`src/rtl/uart_bus_pkg.sv`:
```
// Shared definitions for the UART bus master.
//   state_t         : bus-master FSM states
//   RD_* / WR_*     : bit positions within the one-hot read / write strobes
//   ST_*            : bit positions within the UART status byte
package uart_bus_pkg;

  typedef enum logic [2:0] {
    S_CFG,
    S_IDLE,
    S_STAT,
    S_RXRD,
    S_TXWR,
    S_HOLD
  } state_t;

  localparam int RD_DATA = 0;
  localparam int RD_STAT = 1;
  localparam int RD_SW   = 2;
  localparam int WR_TX   = 0;
  localparam int WR_CFG  = 6;

  localparam int ST_RXRDY = 0;
  localparam int ST_TXRDY = 1;
  localparam int ST_PERR  = 2;
  localparam int ST_FERR  = 3;
  localparam int ST_OVF   = 4;

endpackage

```
`src/rtl/byte_fifo.sv`:
```
// Synchronous 8-bit FIFO holding bytes waiting to be echoed.
//   clk, reset : clock, synchronous active-high reset (flushes the FIFO)
//   push, din  : write din when not full
//   pop        : discard head when not empty
//   full, empty, count : occupancy
//   head       : oldest byte, valid whenever !empty
module byte_fifo #(
  parameter int DEPTH = 4
) (
  input  logic                   clk,
  input  logic                   reset,
  input  logic                   push,
  input  logic                   pop,
  input  logic [7:0]             din,
  output logic                   full,
  output logic                   empty,
  output logic [$clog2(DEPTH):0] count,
  output logic [7:0]             head
);

  localparam int AW = $clog2(DEPTH);

  logic [7:0]    mem [DEPTH];
  logic [AW-1:0] wr_ptr_reg;
  logic [AW-1:0] rd_ptr_reg;
  logic [AW:0]   count_reg;
  logic          push_ok;
  logic          pop_ok;

  assign full    = (count_reg == (AW+1)'(DEPTH));
  assign empty   = (count_reg == '0);
  assign count   = count_reg;
  assign push_ok = push && !full;
  assign pop_ok  = pop && !empty;

  // Head must be visible in the cycle before the TX write is issued, so the
  // read port is asynchronous (tiny distributed memory).
  assign head = mem[rd_ptr_reg];

  always_ff @(posedge clk) begin
    if (push_ok) mem[wr_ptr_reg] <= din;
  end

  // Power-of-two depth: pointers wrap naturally.
  always_ff @(posedge clk) begin
    if (reset) begin
      wr_ptr_reg <= '0;
      rd_ptr_reg <= '0;
      count_reg  <= '0;
    end else begin
      if (push_ok) wr_ptr_reg <= wr_ptr_reg + AW'(1);
      if (pop_ok)  rd_ptr_reg <= rd_ptr_reg + AW'(1);
      if (push_ok && !pop_ok)      count_reg <= count_reg + (AW+1)'(1);
      else if (pop_ok && !push_ok) count_reg <= count_reg - (AW+1)'(1);
    end
  end

endmodule

```
`src/rtl/uart_echo_master.sv`:
```
// Bus master standing in for the processor on the UART I/O port.
// Configures the UART, services its interrupt, reads status/RX data, buffers
// received bytes and, when echo_en is set, writes them back to TX data.
//   clk, reset     : clock, synchronous active-high reset
//   cfg, cfg_load  : UART config byte and reconfigure request pulse
//   echo_en        : enable echoing buffered bytes
//   interrupt      : UART interrupt; interrupt_ack clears it (1 cycle)
//   in_port        : UART read mux; out_port, read, write drive the bus
//   rx_byte, rx_strobe       : last received byte and its update pulse
//   err_count, drop_count    : saturating error / overflow-drop counters
//   busy           : FSM not in IDLE
module uart_echo_master
  import uart_bus_pkg::*;
#(
  parameter int FIFO_DEPTH = 4,
  parameter int CNT_W      = 8
) (
  input  logic             clk,
  input  logic             reset,
  input  logic [7:0]       cfg,
  input  logic             cfg_load,
  input  logic             echo_en,
  input  logic             interrupt,
  input  logic [15:0]      in_port,
  output logic [15:0]      out_port,
  output logic [7:0]       read,
  output logic [7:0]       write,
  output logic             interrupt_ack,
  output logic [7:0]       rx_byte,
  output logic             rx_strobe,
  output logic [CNT_W-1:0] err_count,
  output logic [CNT_W-1:0] drop_count,
  output logic             busy
);

  localparam int FC_W = $clog2(FIFO_DEPTH) + 1;

  state_t           state_reg, state_next;
  logic [7:0]       read_reg, read_next;
  logic [7:0]       write_reg, write_next;
  logic [15:0]      out_port_reg, out_port_next;
  logic             ack_reg, ack_next;
  logic             cfg_pend_reg;
  logic             err_flag_reg;
  logic [7:0]       rx_byte_reg;
  logic             rx_strobe_reg;
  logic [CNT_W-1:0] err_count_reg;
  logic [CNT_W-1:0] drop_count_reg;

  logic             fifo_full;
  logic             fifo_empty;
  logic [FC_W-1:0]  fifo_count;
  logic [7:0]       fifo_head;
  logic             echo_ready;
  logic             unused_bits;

  assign echo_ready  = !fifo_empty && echo_en;
  assign unused_bits = ^{in_port[15:8], fifo_count};

  byte_fifo #(.DEPTH(FIFO_DEPTH)) u_fifo (
    .clk   (clk),
    .reset (reset),
    .push  (state_reg == S_RXRD),
    .pop   (state_reg == S_TXWR),
    .din   (in_port[7:0]),
    .full  (fifo_full),
    .empty (fifo_empty),
    .count (fifo_count),
    .head  (fifo_head)
  );

  // State register.
  always_ff @(posedge clk) begin
    if (reset) state_reg <= S_CFG;
    else       state_reg <= state_next;
  end

  // Next-state logic. Strobes are registered from the next state, so the
  // reset-entered CFG has no write yet: CFG holds until its strobe is out,
  // which makes the first post-reset cycle issue the config write.
  always_comb begin
    state_next = state_reg;
    case (state_reg)
      S_CFG:  if (write_reg[WR_CFG]) state_next = S_IDLE;
      S_IDLE: begin
        if (cfg_pend_reg)     state_next = S_CFG;
        else if (interrupt)   state_next = S_STAT;
        else if (echo_ready)  state_next = S_STAT;
      end
      S_STAT: begin
        if (in_port[ST_RXRDY])                     state_next = S_RXRD;
        else if (in_port[ST_TXRDY] && echo_ready)  state_next = S_TXWR;
        else                                       state_next = S_IDLE;
      end
      S_RXRD: state_next = S_STAT;   // re-poll: catches coalesced interrupts
      S_TXWR: state_next = S_HOLD;
      S_HOLD: state_next = S_IDLE;   // lets TxRdy fall before the next status read
      default: state_next = S_CFG;
    endcase
  end

  // Output decode from the next state.
  always_comb begin
    read_next     = '0;
    write_next    = '0;
    out_port_next = '0;
    ack_next      = 1'b0;
    case (state_next)
      S_CFG: begin
        write_next[WR_CFG] = 1'b1;
        out_port_next      = {8'h00, cfg};
      end
      S_STAT: begin
        read_next[RD_STAT] = 1'b1;
        ack_next           = (state_reg == S_IDLE) && interrupt;
      end
      S_RXRD: read_next[RD_DATA] = 1'b1;
      S_TXWR: begin
        write_next[WR_TX] = 1'b1;
        out_port_next     = {8'h00, fifo_head};
      end
      default: ;
    endcase
  end

  always_ff @(posedge clk) begin
    if (reset) begin
      read_reg     <= '0;
      write_reg    <= '0;
      out_port_reg <= '0;
      ack_reg      <= 1'b0;
    end else begin
      read_reg     <= read_next;
      write_reg    <= write_next;
      out_port_reg <= out_port_next;
      ack_reg      <= ack_next;
    end
  end

  // Datapath: config request, RX capture, counters. rx_strobe rises together
  // with the new rx_byte value, i.e. the cycle after the data read.
  always_ff @(posedge clk) begin
    if (reset) begin
      cfg_pend_reg   <= 1'b0;
      err_flag_reg   <= 1'b0;
      rx_byte_reg    <= '0;
      rx_strobe_reg  <= 1'b0;
      err_count_reg  <= '0;
      drop_count_reg <= '0;
    end else begin
      if (cfg_load)                                cfg_pend_reg <= 1'b1;
      else if (state_reg == S_IDLE && cfg_pend_reg) cfg_pend_reg <= 1'b0;

      if (state_reg == S_STAT)
        err_flag_reg <= in_port[ST_OVF] | in_port[ST_FERR] | in_port[ST_PERR];

      rx_strobe_reg <= (state_reg == S_RXRD);
      if (state_reg == S_RXRD) begin
        rx_byte_reg <= in_port[7:0];
        if (fifo_full && drop_count_reg != '1)
          drop_count_reg <= drop_count_reg + CNT_W'(1);
        if (err_flag_reg && err_count_reg != '1)
          err_count_reg <= err_count_reg + CNT_W'(1);
      end
    end
  end

  assign out_port      = out_port_reg;
  assign read          = read_reg;
  assign write         = write_reg;
  assign interrupt_ack = ack_reg;
  assign rx_byte       = rx_byte_reg;
  assign rx_strobe     = rx_strobe_reg;
  assign err_count     = err_count_reg;
  assign drop_count    = drop_count_reg;
  assign busy          = (state_reg != S_IDLE);

endmodule

```
`config.mk`:
```
export PLATFORM = ihp-sg13g2
export DESIGN_NAME = uart_echo_master
export DESIGN_NICKNAME = d
export VERILOG_FILES = /design/src/rtl/uart_bus_pkg.sv /design/src/rtl/byte_fifo.sv /design/src/rtl/uart_echo_master.sv
export SDC_FILE = /design/constraint.sdc
export NUM_CORES = 1
export LEC_CHECK = 0
export BUFFER_PORTS_ARGS = -buffer_cell sg13g2_buf_2
export CORE_MARGIN = 20
export CORE_UTILIZATION = 55
export DETAILED_ROUTE_END_ITERATION = 16
export GPL_ROUTABILITY_DRIVEN = 0
export PLACE_DENSITY = 0.81
export SLEW_MARGIN = 10
export SYNTH_ARGS = -nofsm -noshare
export SYNTH_HDL_FRONTEND = slang
export SYNTH_SLANG_ARGS = --single-unit
```
`constraint.sdc`:
```
create_clock -name clk -period 1.85 [get_ports clk]
set_clock_uncertainty 0.05 [all_clocks]
set_input_delay 0 -clock clk [delete_from_list [all_inputs] [get_ports clk]]
set_output_delay 0 -clock clk [all_outputs]
set_load 0.1 [all_outputs]
```
## Word level (Yosys, flattened, before mapping)

Memory sizes are Yosys's and may differ from the RTL's. A register that Yosys moved wholly into a read port is not among the register bits.
Cells that the tools add are included.

| storage, ports and cells | value |
|---|---|
| register bits | 70 |
| latch bits | 0 |
| bits in writable memories | 32 |
| memory bits (read-only) | 0 |
| input bits | 29 |
| output and inout bits | 59 |
| logic and storage cells | 80 |
| memories kept | 1 |

Memory list:

| name | words | bits a word | rd ports | clocked after Yosys merged registers in | wr ports | RTL line | source |
|---|---|---|---|---|---|---|---|
| u_fifo.mem | 4 | 8 | 1 | 1 | 1 | byte_fifo.sv:23 | `logic [7:0] mem [DEPTH];` |

| operators by class | value |
|---|---|
| add/subtract/negate cells | 6 |
| multiply operators | 0 |
| divide/modulo/power cells | 0 |
| magnitude comparators | 0 |
| equal/unequal tests | 12 |
| shifts and indexed selects | 0 |
| multiplexer cells | 20 |
| bitwise logic cells | 3 |
| reduce and logical (&&, ||, !) cells | 22 |

Operators with widths:

| operator | count |
|---|---|
| $mux W3 | 8 |
| $pmux W3 S6 | 1 |
| $add A8 B1 Y8 const B | 2 |
| $ne A8 B8 Y1 const B | 2 |
| $pmux W8 S2 | 1 |
| $eq A3 B2 Y1 const B | 4 |
| $eq A3 B3 Y1 const B | 4 |
| $logic_and A1 B1 Y1 | 10 |
| $logic_not A3 Y1 | 3 |
| $mux W1 | 8 |
| $add A2 B1 Y2 const B | 2 |
| $logic_not A1 Y1 | 4 |
| $mux W2 | 2 |
| $reduce_and A2 Y1 | 2 |
| $reduce_bool A2 Y1 | 2 |
| $add A3 B1 Y3 const B | 1 |
| $eq A3 B1 Y1 const B | 1 |
| $ne A3 B1 Y1 const B | 1 |
| $sub A3 B1 Y3 const B | 1 |
| $or A1 B1 Y1 | 2 |
| $reduce_or A2 Y1 | 1 |
| $not A1 Y1 | 1 |

## Longest topological paths before layout

Gate-level depths: netlist of run 1.

| logic depth | value |
|---|---|
| depth in word-level cells | 10 |
| mapped depth | 6 |
| depth with buffers taken out | 4 |

## Modules after synthesis

Synthesis of run 1 repeated with hierarchy kept, for this count alone.

| unflattened totals | value |
|---|---|
| cell total of the unflattened synthesis | 382 |
| area, all modules | 7502.5 um^2 |

By module, submodules not included:

| module | times used | cells each | area each (um^2) |
|---|---|---|---|
| uart_echo_master | 1 | 248 | 4044.3 |
| byte_fifo | 1 | 134 | 3458.2 |

## Worst setup path before layout of run 1

Ideal clock, no wire load.

| timing | value |
|---|---|
| kind | register to register |
| from | register drop_count_reg[0] (netlist: drop_count[0]) |
| to | register drop_count_reg[6] (netlist: drop_count[6]) |
| library setup time | 0.139 ns |
| arrival time | 1.236 ns |
| data required time | 1.661 ns |
| slack | 0.425 ns |
| cell stages (with the launch flop) | 5 |
| buffers on the path | 0 |
| path through | dfrbpq_1 nand4_1 nor4_2 nand3_1 a221oi_1 |

| between the ends | value |
|---|---|
| word-level cells in the longest chain between the ends | 3 |
| elaborated cells on any way between the ends | 4 |
| classes of those cells | add/sub: 1; eq/ne: 1; reduce/logical: 2 |

RTL lines:

| element | RTL line | source |
|---|---|---|
| start, declared | uart_echo_master.sv:48 | `logic [CNT_W-1:0] drop_count_reg;` |
| start signal, assigned | uart_echo_master.sv:161 | `drop_count_reg <= drop_count_reg + CNT_W'(1);` |
| branches (longest 3 deep; another with $add A8 B1 Y8) | n/a |  |

Several ways; the timed one is not identified.
A chain may end at the register's enable or synchronous reset.

## Worst setup path after layout of run 1

| timing | value |
|---|---|
| from | register state_reg[0] |
| to | register ack_reg (netlist: interrupt_ack) |

| between the ends | value |
|---|---|
| word-level cells in the longest chain between the ends | 7 |
| elaborated cells on any way between the ends | 15 |
| classes of those cells | eq/ne: 6; mux: 5; bitwise: 1; reduce/logical: 3 |

RTL lines:

| element | RTL line | source |
|---|---|---|
| start, declared | uart_echo_master.sv:38 | `state_t state_reg, state_next;` |
| start signal, assigned | uart_echo_master.sv:75 | `else state_reg <= state_next;` |
| $mux W3 | uart_echo_master.sv:88 | `else if (echo_ready) state_next = S_STAT;` |
| $mux W3 | uart_echo_master.sv:87 | `else if (interrupt) state_next = S_STAT;` |
| $mux W3 | uart_echo_master.sv:86 | `if (cfg_pend_reg) state_next = S_CFG;` |
| $pmux W3 S6 | uart_echo_master.sv:83 | `case (state_reg)` |
| $eq A3 B2 Y1 | uart_echo_master.sv:108 | `case (state_next)` |
| $not A1 Y1 (no line) | n/a |  |
| $reduce_or A2 Y1 (no line) | n/a |  |
| end signal, assigned | uart_echo_master.sv:136 | `ack_reg <= ack_next;` |
| end, declared | uart_echo_master.sv:42 | `logic ack_reg, ack_next;` |

Several ways; a longest one is shown, not always the timed one.

==> results of run 1 <==
-- power by group through the flow --
stage	combinational [µW]	sequential (µW)	clock, µW
floorplan	287	2740	0
global placement	458	2650	0
detailed placement	467	2660	0
CTS	499	2630	1160
global route	543	2630	1240
finish	510	2630	1140
-- logic make-up after synthesis --
family	synth area share, %
AO/OA/AOI/OAI	7.066
other	0.1956
multiplexers	14.87
XOR/XNOR	0.7824
AND/OR/NAND/NOR	15.50
flip-flops	55.45
buffers and inverters	6.137
-- final cells by class --
type                            count  share of cell area [%]
Clock inverter                     12                  0.7001
Timing Repair Buffer              102                   11.22
Multi-Input combinational cell    231                   30.40
Clock buffer                       17                   4.201
Inverter                           22                   1.284
Tie cell                          104                   8.090
Sequential cell                    84                   44.11
-- metrics by stage --
stage / power (µW) / cells / hold WS (ps)
6_report: 4280 / 572 / 212.6
5_1_grt: 4416 / 572 / 204.2
4_1_cts: 4291 / 572 / 195.9
3_5_place_dp: 3122 / 521 / 118.1
3_3_place_gp: 3108 / 521 / 111.9
2_1_floorplan: 3026 / 483 / 40.28
-- layout by cell type, fill, tap and decap left out, types with 9 or more instances in the layout --
master	count
tiehi	84
inv_1	34
nor2b_1	10
mux2_1	44
a21oi_1	36
tielo	20
dlygate4sd3_1	22
nor2_1	26
buf_2	59
nand2_1	21
buf_8	16
and3_1	9
dfrbpq_1	84
nor3_1	12
buf_1	21
-- what timing repair did --
item / CTS / global route
endpoints found under the hold margin: 63 / 0
gates resized for setup: 0 / 0
hold buffers: 22 / 0
-- tightest hold or removal path, stage by stage --
cell and delay (ps):
dlygate4sd3_1 350, buf_2 100, inv_1 50, nand2_1 30, a21oi_1 30
-- per-layer routing --
layer   part of all wire [%]  wire [µm]  track usage (%)
Metal5                 0.098         14                0
Metal4                   5.4        766          0.05714
Metal3                    38       5476            10.92
Metal2                    56       7982            23.20
-- path summary, 6_finish.rpt --
path                                               from                         to  depth (start not counted)  slack [ps]
worst max register to register  state_reg[0]$_SDFF_PP0_   interrupt_ack$_SDFF_PP0_                          7         180
worst min-delay path                              reset  err_count[0]$_SDFFE_PP0P_                          5         210
worst max-delay path            state_reg[0]$_SDFF_PP0_   interrupt_ack$_SDFF_PP0_                          7         180
worst min register to register  rx_byte[2]$_SDFFE_PP0P_    rx_byte[2]$_SDFFE_PP0P_                          2         250
==> flow_metrics.tcl, run 1 <==
set metrics [dict create \
    setup_slack_ps 181.4 \
    grt_first_pass_wirelength_um 21880 \
    grt_max_degree 17 \
    crit_slowest_cell "dlygate4sd3_1" \
    switching_power_uw 845.0 \
    fin_crit_ps 1669 \
    die_y_um 156.2 \
    ff_latch_area_um2 4115 \
    die_w_um 156.2 \
    drive_gt1_share_pct 13.64 \
    power_frac_clock_pct 26.6 \
    die_area_um2 24380 \
    ys_seq_elements 84 \
    yosys_warnings 1 \
    dpl_cell_area_um2 8513 \
    leakagePower_uw 0.2986 \
    netlist_area_um2 7421 \
    gr-total-overflow 0 \
    synth_commonest_cells "dfrbpq_1, mux2_1, a21oi_1" \
    multi_input_area_um2 2836 \
    fill_cells 565 \
    top_register "u_fifo.mem" \
    cts_tree "done" \
    numCtsBuffers 17 \
    finalSetupViolCount 0 \
    cap_viol_max_count 0 \
    pin_count 88 \
    hp-class "input port to flip-flop" \
    cp.buffers_inverters 3 \
    seq_power_share_pct 61.5 \
    fin_area_um2 9330 \
    drv_fanout 1 \
    slew_headroom_pct 77.74 \
    ys_seq_area_share_pct 55.45 \
    crit_family "buffers and inverters" \
    crit_top_cell "buf_1" \
    setup.worst_path.end_class "flip-flop" \
    clock_path_buffers 2 \
    pre_cts_slack_ps 281.4 \
    synth_area_leaders "dfrbpq_1, mux2_1, a21oi_1" \
    port_buffers 59 \
    track_usage_pct 8.161 \
    row_count 30 \
    cts.clk_slew.worst_paths_ps 30 \
    largest_reg_flops 32 \
    power_frac_comb_pct 11.9 \
    ant_nets 0 \
    ys_dominant_reg_cell "dfrbpq_1" \
    drt_iter0_drc 173 \
    rsz0062_at_grt "no" \
    avgSynthCellArea_um2 19.48 \
    max_stage_delay_ps 400 \
    max_freq_ghz 0.5993 \
    slew_viol_final 0 \
    core_area_um2 13120 \
    crit_fanout 8 \
    wl_per_cell_um 24.90 \
    drc 0 \
    cts_setup_buffers 0 \
    startpoint_type "flip-flop" \
    violations "max-fanout violations" \
    antenna_cells 0 \
    grt_pass1_vias 3155 \
    cp_cell_sequence "buf_1 > buf_1 > nand2b_1 > nor3_1 > a21oi_1 > nor4_1 > dlygate4sd3_1" \
    p_int_uw 3435 \
    fin_setup_tns_ps 0 \
    start_util_pct 56.57 \
    vdd_drop_max_mv 13.11 \
    ys_types 32 \
    post-route-util_pct 71.12 \
    area_growth_syn_to_layout_pct 25.72 \
    clock-root-buffer "buf_4" \
    htreeDepth 4 \
    yosysTopAreaCellShare_pct 55.45 \
    syn-instance-count 381 \
    status "complete, but fails checks" \
    swShare_pct 19.74 \
    num_vias 3224 \
    nWellTaps 0 \
    post-synth-top-count-cell "dfrbpq_1" \
    antenna_found_initial 0 \
    worstPathRequired_ps 2010 \
    period_share_pct 90.19 \
    dp_hpwl_um 10380 \
    finalHoldViolations 0 \
    drt-pass1-iter-count 5 \
    routed_wl_um 14240 \
    final_nets 591 \
    via_per_inst 5.636 \
    clk_latency_ps 330 \
    power_per_cell_area_nw_per_um2 458.8 \
    worstSetupPathType "flip-flop to flip-flop" \
    yosysTopAreaCell "dfrbpq_1" \
    worst_slew_pin_slew_ps 558.2 \
    clkSinkCount 84 \
    cp.arrival_ps 1830 \
]
Power figures use the tool's default switching activity.
==> inputs of run 2 (changes only) <==
Settings changed: ABC_AREA set to 1, PLACE_DENSITY 0.81 to 0.82, REMOVE_ABC_BUFFERS set to 1.
Clock period 1.85 ns to 1.6 ns, I/O delays scaled along.
==> run 2 against run 1 <==
Compared with the run above: the flow still finishes with violations (max-fanout violations); cell area decreased by 2.4%; hold slack got worse by 53 ps; critical path depth increased by 2; core utilization increased by 2.2 points; via count increased by 1.7%; flip-flop and latch count unchanged; die area decreased by 2.9%; synthesized area decreased by 4.0%; count of clock-buffer cells in the layout unchanged; register-to-register slack got worse by 90 ps; combinational power increased by 14%; non-clock buffer count increased by 6; largest power group unchanged.
==> flow_metrics.tcl, run 2 <==
set metrics [dict create \
    antenna_found_initial 0 \
    ys_seq_elements 84 \
    synth_commonest_cells "dfrbpq_1, o21ai_1, nand2_1" \
    rrSetupSlack_ps 100 \
    ff2ff_path_depth 9 \
    synth_comb_area_leader "simple AND/OR/NAND/NOR gates" \
    yosys.area_share.simple_pct 18.97 \
    r2r_end "out_port[5]$_SDFF_PP0_" \
    power_per_cell_area_nw_per_um2 536.1 \
    drt_iter0_drc 161 \
    final_cells 648 \
    fin_crit_ps 1504 \
    drv_fanout 1 \
    yosysTopAreaCell "dfrbpq_1" \
    die_y_um 153.8 \
    worstPathRequired_ps 1750 \
    final_nets 667 \
    vdd_drop_max_mv 7.560 \
    max_freq_ghz 0.6649 \
    clk_latency_ps 330 \
    dp_hpwl_um 9992 \
    htreeDepth 4 \
    core_area_um2 12420 \
    clock_path_buffers 2 \
    final_cell_mix "dfrbpq_1, tiehi, o21ai_1, buf_2, nand2_1" \
    fin_setup_tns_ps 0 \
    setup_slack_ps 95.95 \
    numCtsBuffers 17 \
    leakagePower_uw 0.2684 \
    ys_dominant_reg_cell "dfrbpq_1" \
    ys_types 23 \
    via_per_inst 5.062 \
    cp.arrival_ps 1660 \
    hold-path-cell-count 3 \
    drc 0 \
    synth_compound_area_share_pct 14.54 \
    pre_cts_slack_ps 254.6 \
    die_area_um2 23670 \
    synthXorXnorAreaFrac_pct 0.4073 \
    cts_tree "done" \
    avgSynthCellArea_um2 15.98 \
    pin_count 88 \
    area_growth_syn_to_layout_pct 27.80 \
    synth.area.mux_share_pct 0 \
    num_vias 3280 \
    routed_wl_um 12880 \
    slew_viol_final 0 \
    status "complete, but fails checks" \
    die_w_um 153.8 \
    worstHoldEndpoint "err_count[7]$_SDFFE_PP0P_" \
    antenna_cells 0 \
    worstSetupPathType "flip-flop to flip-flop" \
    min_from "reset" \
    synth_area_leaders "dfrbpq_1, o21ai_1, a21oi_1" \
    worst_slew_pin_slew_ps 333.9 \
    nWellTaps 0 \
    cts.clk_slew.worst_paths_ps 30 \
    crit_fanout 8 \
    slew_headroom_pct 86.68 \
    top_register "u_fifo.mem" \
    dp.cells 596 \
    grt_first_pass_wirelength_um 20680 \
    drt-pass1-iter-count 4 \
    post-route-util_pct 73.35 \
    yosysTopAreaCellShare_pct 57.74 \
    ant_nets 0 \
    finalHoldViolations 0 \
    drive_gt1_share_pct 15.74 \
    netlist_area_um2 7127 \
    finalSetupViolCount 0 \
    largest_reg_flops 32 \
    r2r-start "u_fifo.count[0]$_SDFFE_PP0P_" \
    clock-root-buffer "buf_4" \
    yosys_warnings 1 \
    violations "max-fanout violations" \
    clkSinkCount 84 \
    post-synth-top-count-cell "dfrbpq_1" \
    syn-instance-count 446 \
    track_usage_pct 7.578 \
    gr-total-overflow 0 \
    period_share_pct 94.00 \
    row_count 29 \
    startpoint_type "flip-flop" \
    port_buffers 59 \
    start_util_pct 57.39 \
    grt_max_degree 17 \
    hp-class "input port to flip-flop" \
    wl_per_cell_um 19.88 \
    cap_viol_max_count 0 \
    ys_seq_area_share_pct 57.74 \
    grt_pass1_vias 3311 \
    rsz0062_at_grt "no" \
    setup.worst_path.end_class "flip-flop" \
    cts_setup_buffers 0 \
]
## run 2: changes by cell type in the layout (fill, tap and decap cells not counted), sizes merged, moves of 6 or more
cell    before  now
nand3b       7    0
and3         9    0
a221oi       6    0
mux4         8    0
nand3        8   29
o21ai        8   63
mux2        44    0
inv         34   58
a21oi       36   50
nor4         7    1
nand2       21   70
nand4        6    0
## run 2: worst max-delay path by stage
stage,slack [ps],cells after the start,end,from
2_1_floorplan,100,11,err_count[1]$_SDFFE_PP0P_,err_count[0]$_SDFFE_PP0P_
3_3_place_gp,320,9,u_fifo.mem[2][5]$_DFFE_PP_,state_reg[0]$_SDFF_PP0_
3_5_place_dp,250,9,u_fifo.mem[2][6]$_DFFE_PP_,state_reg[0]$_SDFF_PP0_
4_1_cts,50,9,out_port[0]$_SDFF_PP0_,u_fifo.count[0]$_SDFFE_PP0P_
5_1_grt,1,8,out_port[4]$_SDFF_PP0_,u_fifo.count[0]$_SDFFE_PP0P_
6_report,100,9,out_port[5]$_SDFF_PP0_,u_fifo.count[0]$_SDFFE_PP0P_
## run 2: per-layer routing
metal | track usage, % | wire [µm] | up-vias
Metal5 | 0 | 0 | -
Metal4 | 0 | 342 | 0
Metal3 | 11.35 | 5499 | 54
Metal2 | 20.02 | 7038 | 1428
Metal1 | - | - | 1798
## run 2: cell type report
type	count	area, µm²
Inverter	46	261.3
Fill cell	544	3309
Clock buffer	17	391.9
Tie cell	104	754.8
Multi-Input combinational cell	277	2417
Sequential cell	84	4115
Clock inverter	12	65.32
Timing Repair Buffer	108	1103
## run 2: kinds of logic after synthesis
group | count (synthesis)
and+or+nand+nor | 161
AOI/OAI and AO/OA | 114
other | 2
buffers and inverters | 83
xor gates and xnor gates | 2
DFF | 84
## run 2: what timing repair did
action                                  CTS  global route
resized for setup                         0             1
hold buffers                             23             0
hold endpoints to repair                 61             0
endpoints found under the setup margin    0             8
## run 2: metrics by stage
stage | power [µW] | hold slack, ps | cell area [µm²]
after global routing | 5041 | 151.1 | 9108
after floorplan | 3433 | 2.717 | 7548
after global placement | 3535 | 114.7 | 8274
after CTS | 4902 | 135.8 | 9106
after detailed placement | 3557 | 116.7 | 8274
final | 4883 | 160.0 | 9108
## run 2: where the power goes
part,total (µW),switching (µW),internal (µW)
combinational,581,431,151
clock,1310,538,776
sequential,2990,43.5,2940
## run 2: critical path: stages (launching register included)
cell and delay (ps):
dfrbpq_1 220, nor2_2 100, nand2_2 80, nand3_1 60, dlygate4sd3_1 390, nor2_2 40, nor2b_1 90, buf_2 150
nand3_1 100, a21oi_1 90
==> inputs of run 3 (changes only) <==
Settings changed: CTS_BUF_LIST set to sg13g2_buf_16.
==> run 3 against run 2 <==
Compared with the run above: register-to-register slack improved by 140 ps; sequential share of layout area fell by 1.5 points; the flow still finishes with violations (max-fanout violations); die area did not move; sequential power barely moved; non-clock buffer count fell by 4; cell count fell by 0.62%; flip-flop and latch count did not move; clock power rose by 70%; via count rose by 3.3%.
==> flow_metrics.tcl, run 3 (synthesis results as in run 2) <==
set metrics [dict create \
    status "complete, but fails checks" \
    violations "max-fanout violations" \
    fin_area_um2 9424 \
    slew_viol_final 0 \
    setup.worst_path.end_class "flip-flop" \
    max_freq_ghz 0.7349 \
    fin_crit_ps 1361 \
    worstSetupPathType "flip-flop to flip-flop" \
    fill_cells 511 \
    dpl_cell_area_um2 8274 \
    hp-class "input port to flip-flop" \
    numCtsBuffers 17 \
    grt_max_degree 17 \
    cap_viol_max_count 0 \
    drv_fanout 1 \
    wl_per_cell_um 20.87 \
    power_frac_comb_pct 10.0 \
    drt-pass1-iter-count 5 \
    track_usage_pct 7.977 \
    power_frac_clock_pct 38.4 \
    final_nets 663 \
    area_growth_syn_to_layout_pct 32.23 \
    worst_slew_pin_slew_ps 341.1 \
    rsz0062_at_grt "no" \
    ff_latch_area_um2 4115 \
    clkSinkCount 84 \
    slew_headroom_pct 86.40 \
    worstPathRequired_ps 1620 \
    period_share_pct 85.05 \
    crit_fanout 8 \
    cts_tree "done" \
    ant_nets 0 \
    via_per_inst 5.259 \
    power_per_cell_area_nw_per_um2 616.4 \
    metal2_length_um 7507 \
    pin_count 88 \
    htreeDepth 4 \
    clock_path_buffers 2 \
    p_int_uw 4651 \
    gr-total-overflow 0 \
    switching_power_uw 1158 \
    seq_power_share_pct 51.6 \
    die_w_um 153.8 \
    port_buffers 59 \
    antenna_found_initial 0 \
    core_area_um2 12420 \
    drt_iter0_drc 147 \
    startpoint_type "flip-flop" \
    wl_metal4_um 334 \
    largest_reg_flops 32 \
    grt_pass1_vias 3334 \
    finalSetupViolCount 0 \
    routed_wl_um 13440 \
    cts.clk_slew.worst_paths_ps 20 \
    clock-root-buffer "buf_16" \
    dp_hpwl_um 9992 \
    nWellTaps 0 \
    die_y_um 153.8 \
    fin_setup_tns_ps 0 \
    die_area_um2 23670 \
    multi_input_area_um2 2420 \
    clk_latency_ps 220 \
    start_util_pct 57.39 \
    swShare_pct 19.93 \
    num_vias 3387 \
    antenna_cells 0 \
    final_cell_mix "dfrbpq_1, tiehi, o21ai_1, nand2_1, buf_2" \
    drive_gt1_share_pct 15.84 \
    wl_metal3_um 5602 \
    drc 0 \
    cp.arrival_ps 1380 \
    finalHoldViolations 0 \
    top_register "u_fifo.mem" \
    row_count 29 \
    vdd_drop_max_mv 8.148 \
    leakagePower_uw 0.2612 \
    grt_first_pass_wirelength_um 21510 \
]
==> run 3: timing repair <==
action / 4_1_cts / 5_1_grt
resized for setup: 0 / 1
hold endpoints to repair: 26 / 0
endpoints found under the setup margin: 0 / 1
hold buffers: 19 / 0
setup buffers: 0 / 0
==> run 3: final timing paths <==
| kind | slack [ps] | depth (start not counted) | to | startpoint |
|---|---|---|---|---|
| worst min register to register | 240 | 2 | u_fifo.mem[0][4]$_DFFE_PP_ | u_fifo.mem[0][4]$_DFFE_PP_ |
| worst max register to register | 240 | 9 | u_fifo.mem[2][6]$_DFFE_PP_ | state_reg[0]$_SDFF_PP0_ |
| worst min-delay path | 5 | 3 | rx_byte[5]$_SDFFE_PP0P_ | in_port[5] |
| worst max-delay path | 240 | 9 | u_fifo.mem[2][6]$_DFFE_PP_ | state_reg[0]$_SDFF_PP0_ |
==> run 3: power by group through the flow <==
stage / sequential [µW] / combinational, µW / clock, µW
after floorplan: 3140 / 296 / 0
after global placement: 3010 / 524 / 0
after detailed placement: 3020 / 541 / 0
after CTS: 3000 / 575 / 2250
after global routing: 3000 / 631 / 2330
final: 3000 / 583 / 2230
==> run 3: area by class of cell <==
type                            count  area share (%)
Sequential cell                    84           43.67
Multi-Input combinational cell    277           25.68
Timing Repair Buffer              104           10.99
Clock buffer                       17           8.183
Tie cell                          104           8.009
Inverter                           46           2.772
Clock inverter                     12          0.6931
==> run 3: through the flow <==
stage	std cells	power [µW]	worst slack [ps]	utilization (%)	hold WS, ps
after floorplan	511	3433	99.84	-	2.717
after global placement	596	3535	324.6	66.63	114.7
after detailed placement	596	3557	254.6	66.63	116.7
after CTS	644	5819	228.4	75.86	1.351
after global routing	644	5965	22.70	75.89	20.38
final	644	5809	239.2	75.89	5.026
==> run 3: layer usage <==
layer   track usage [%]  part of all wire, %  vias up
Metal3            11.28                   42       72
Metal1                -                    -     1799
Metal4          0.09681                  2.5        0
Metal5                0                    0        -
Metal2            21.86                   56     1516
==> run 3: worst max-delay path, stage by stage, from the launching register on <==
cell and delay (ps):
dfrbpq_1 180, inv_2 40, nor2_2 90, nand2_2 120, inv_4 70, nand2_2 70
inv_1 80, nand3_1 210, buf_1 190, o21ai_1 120
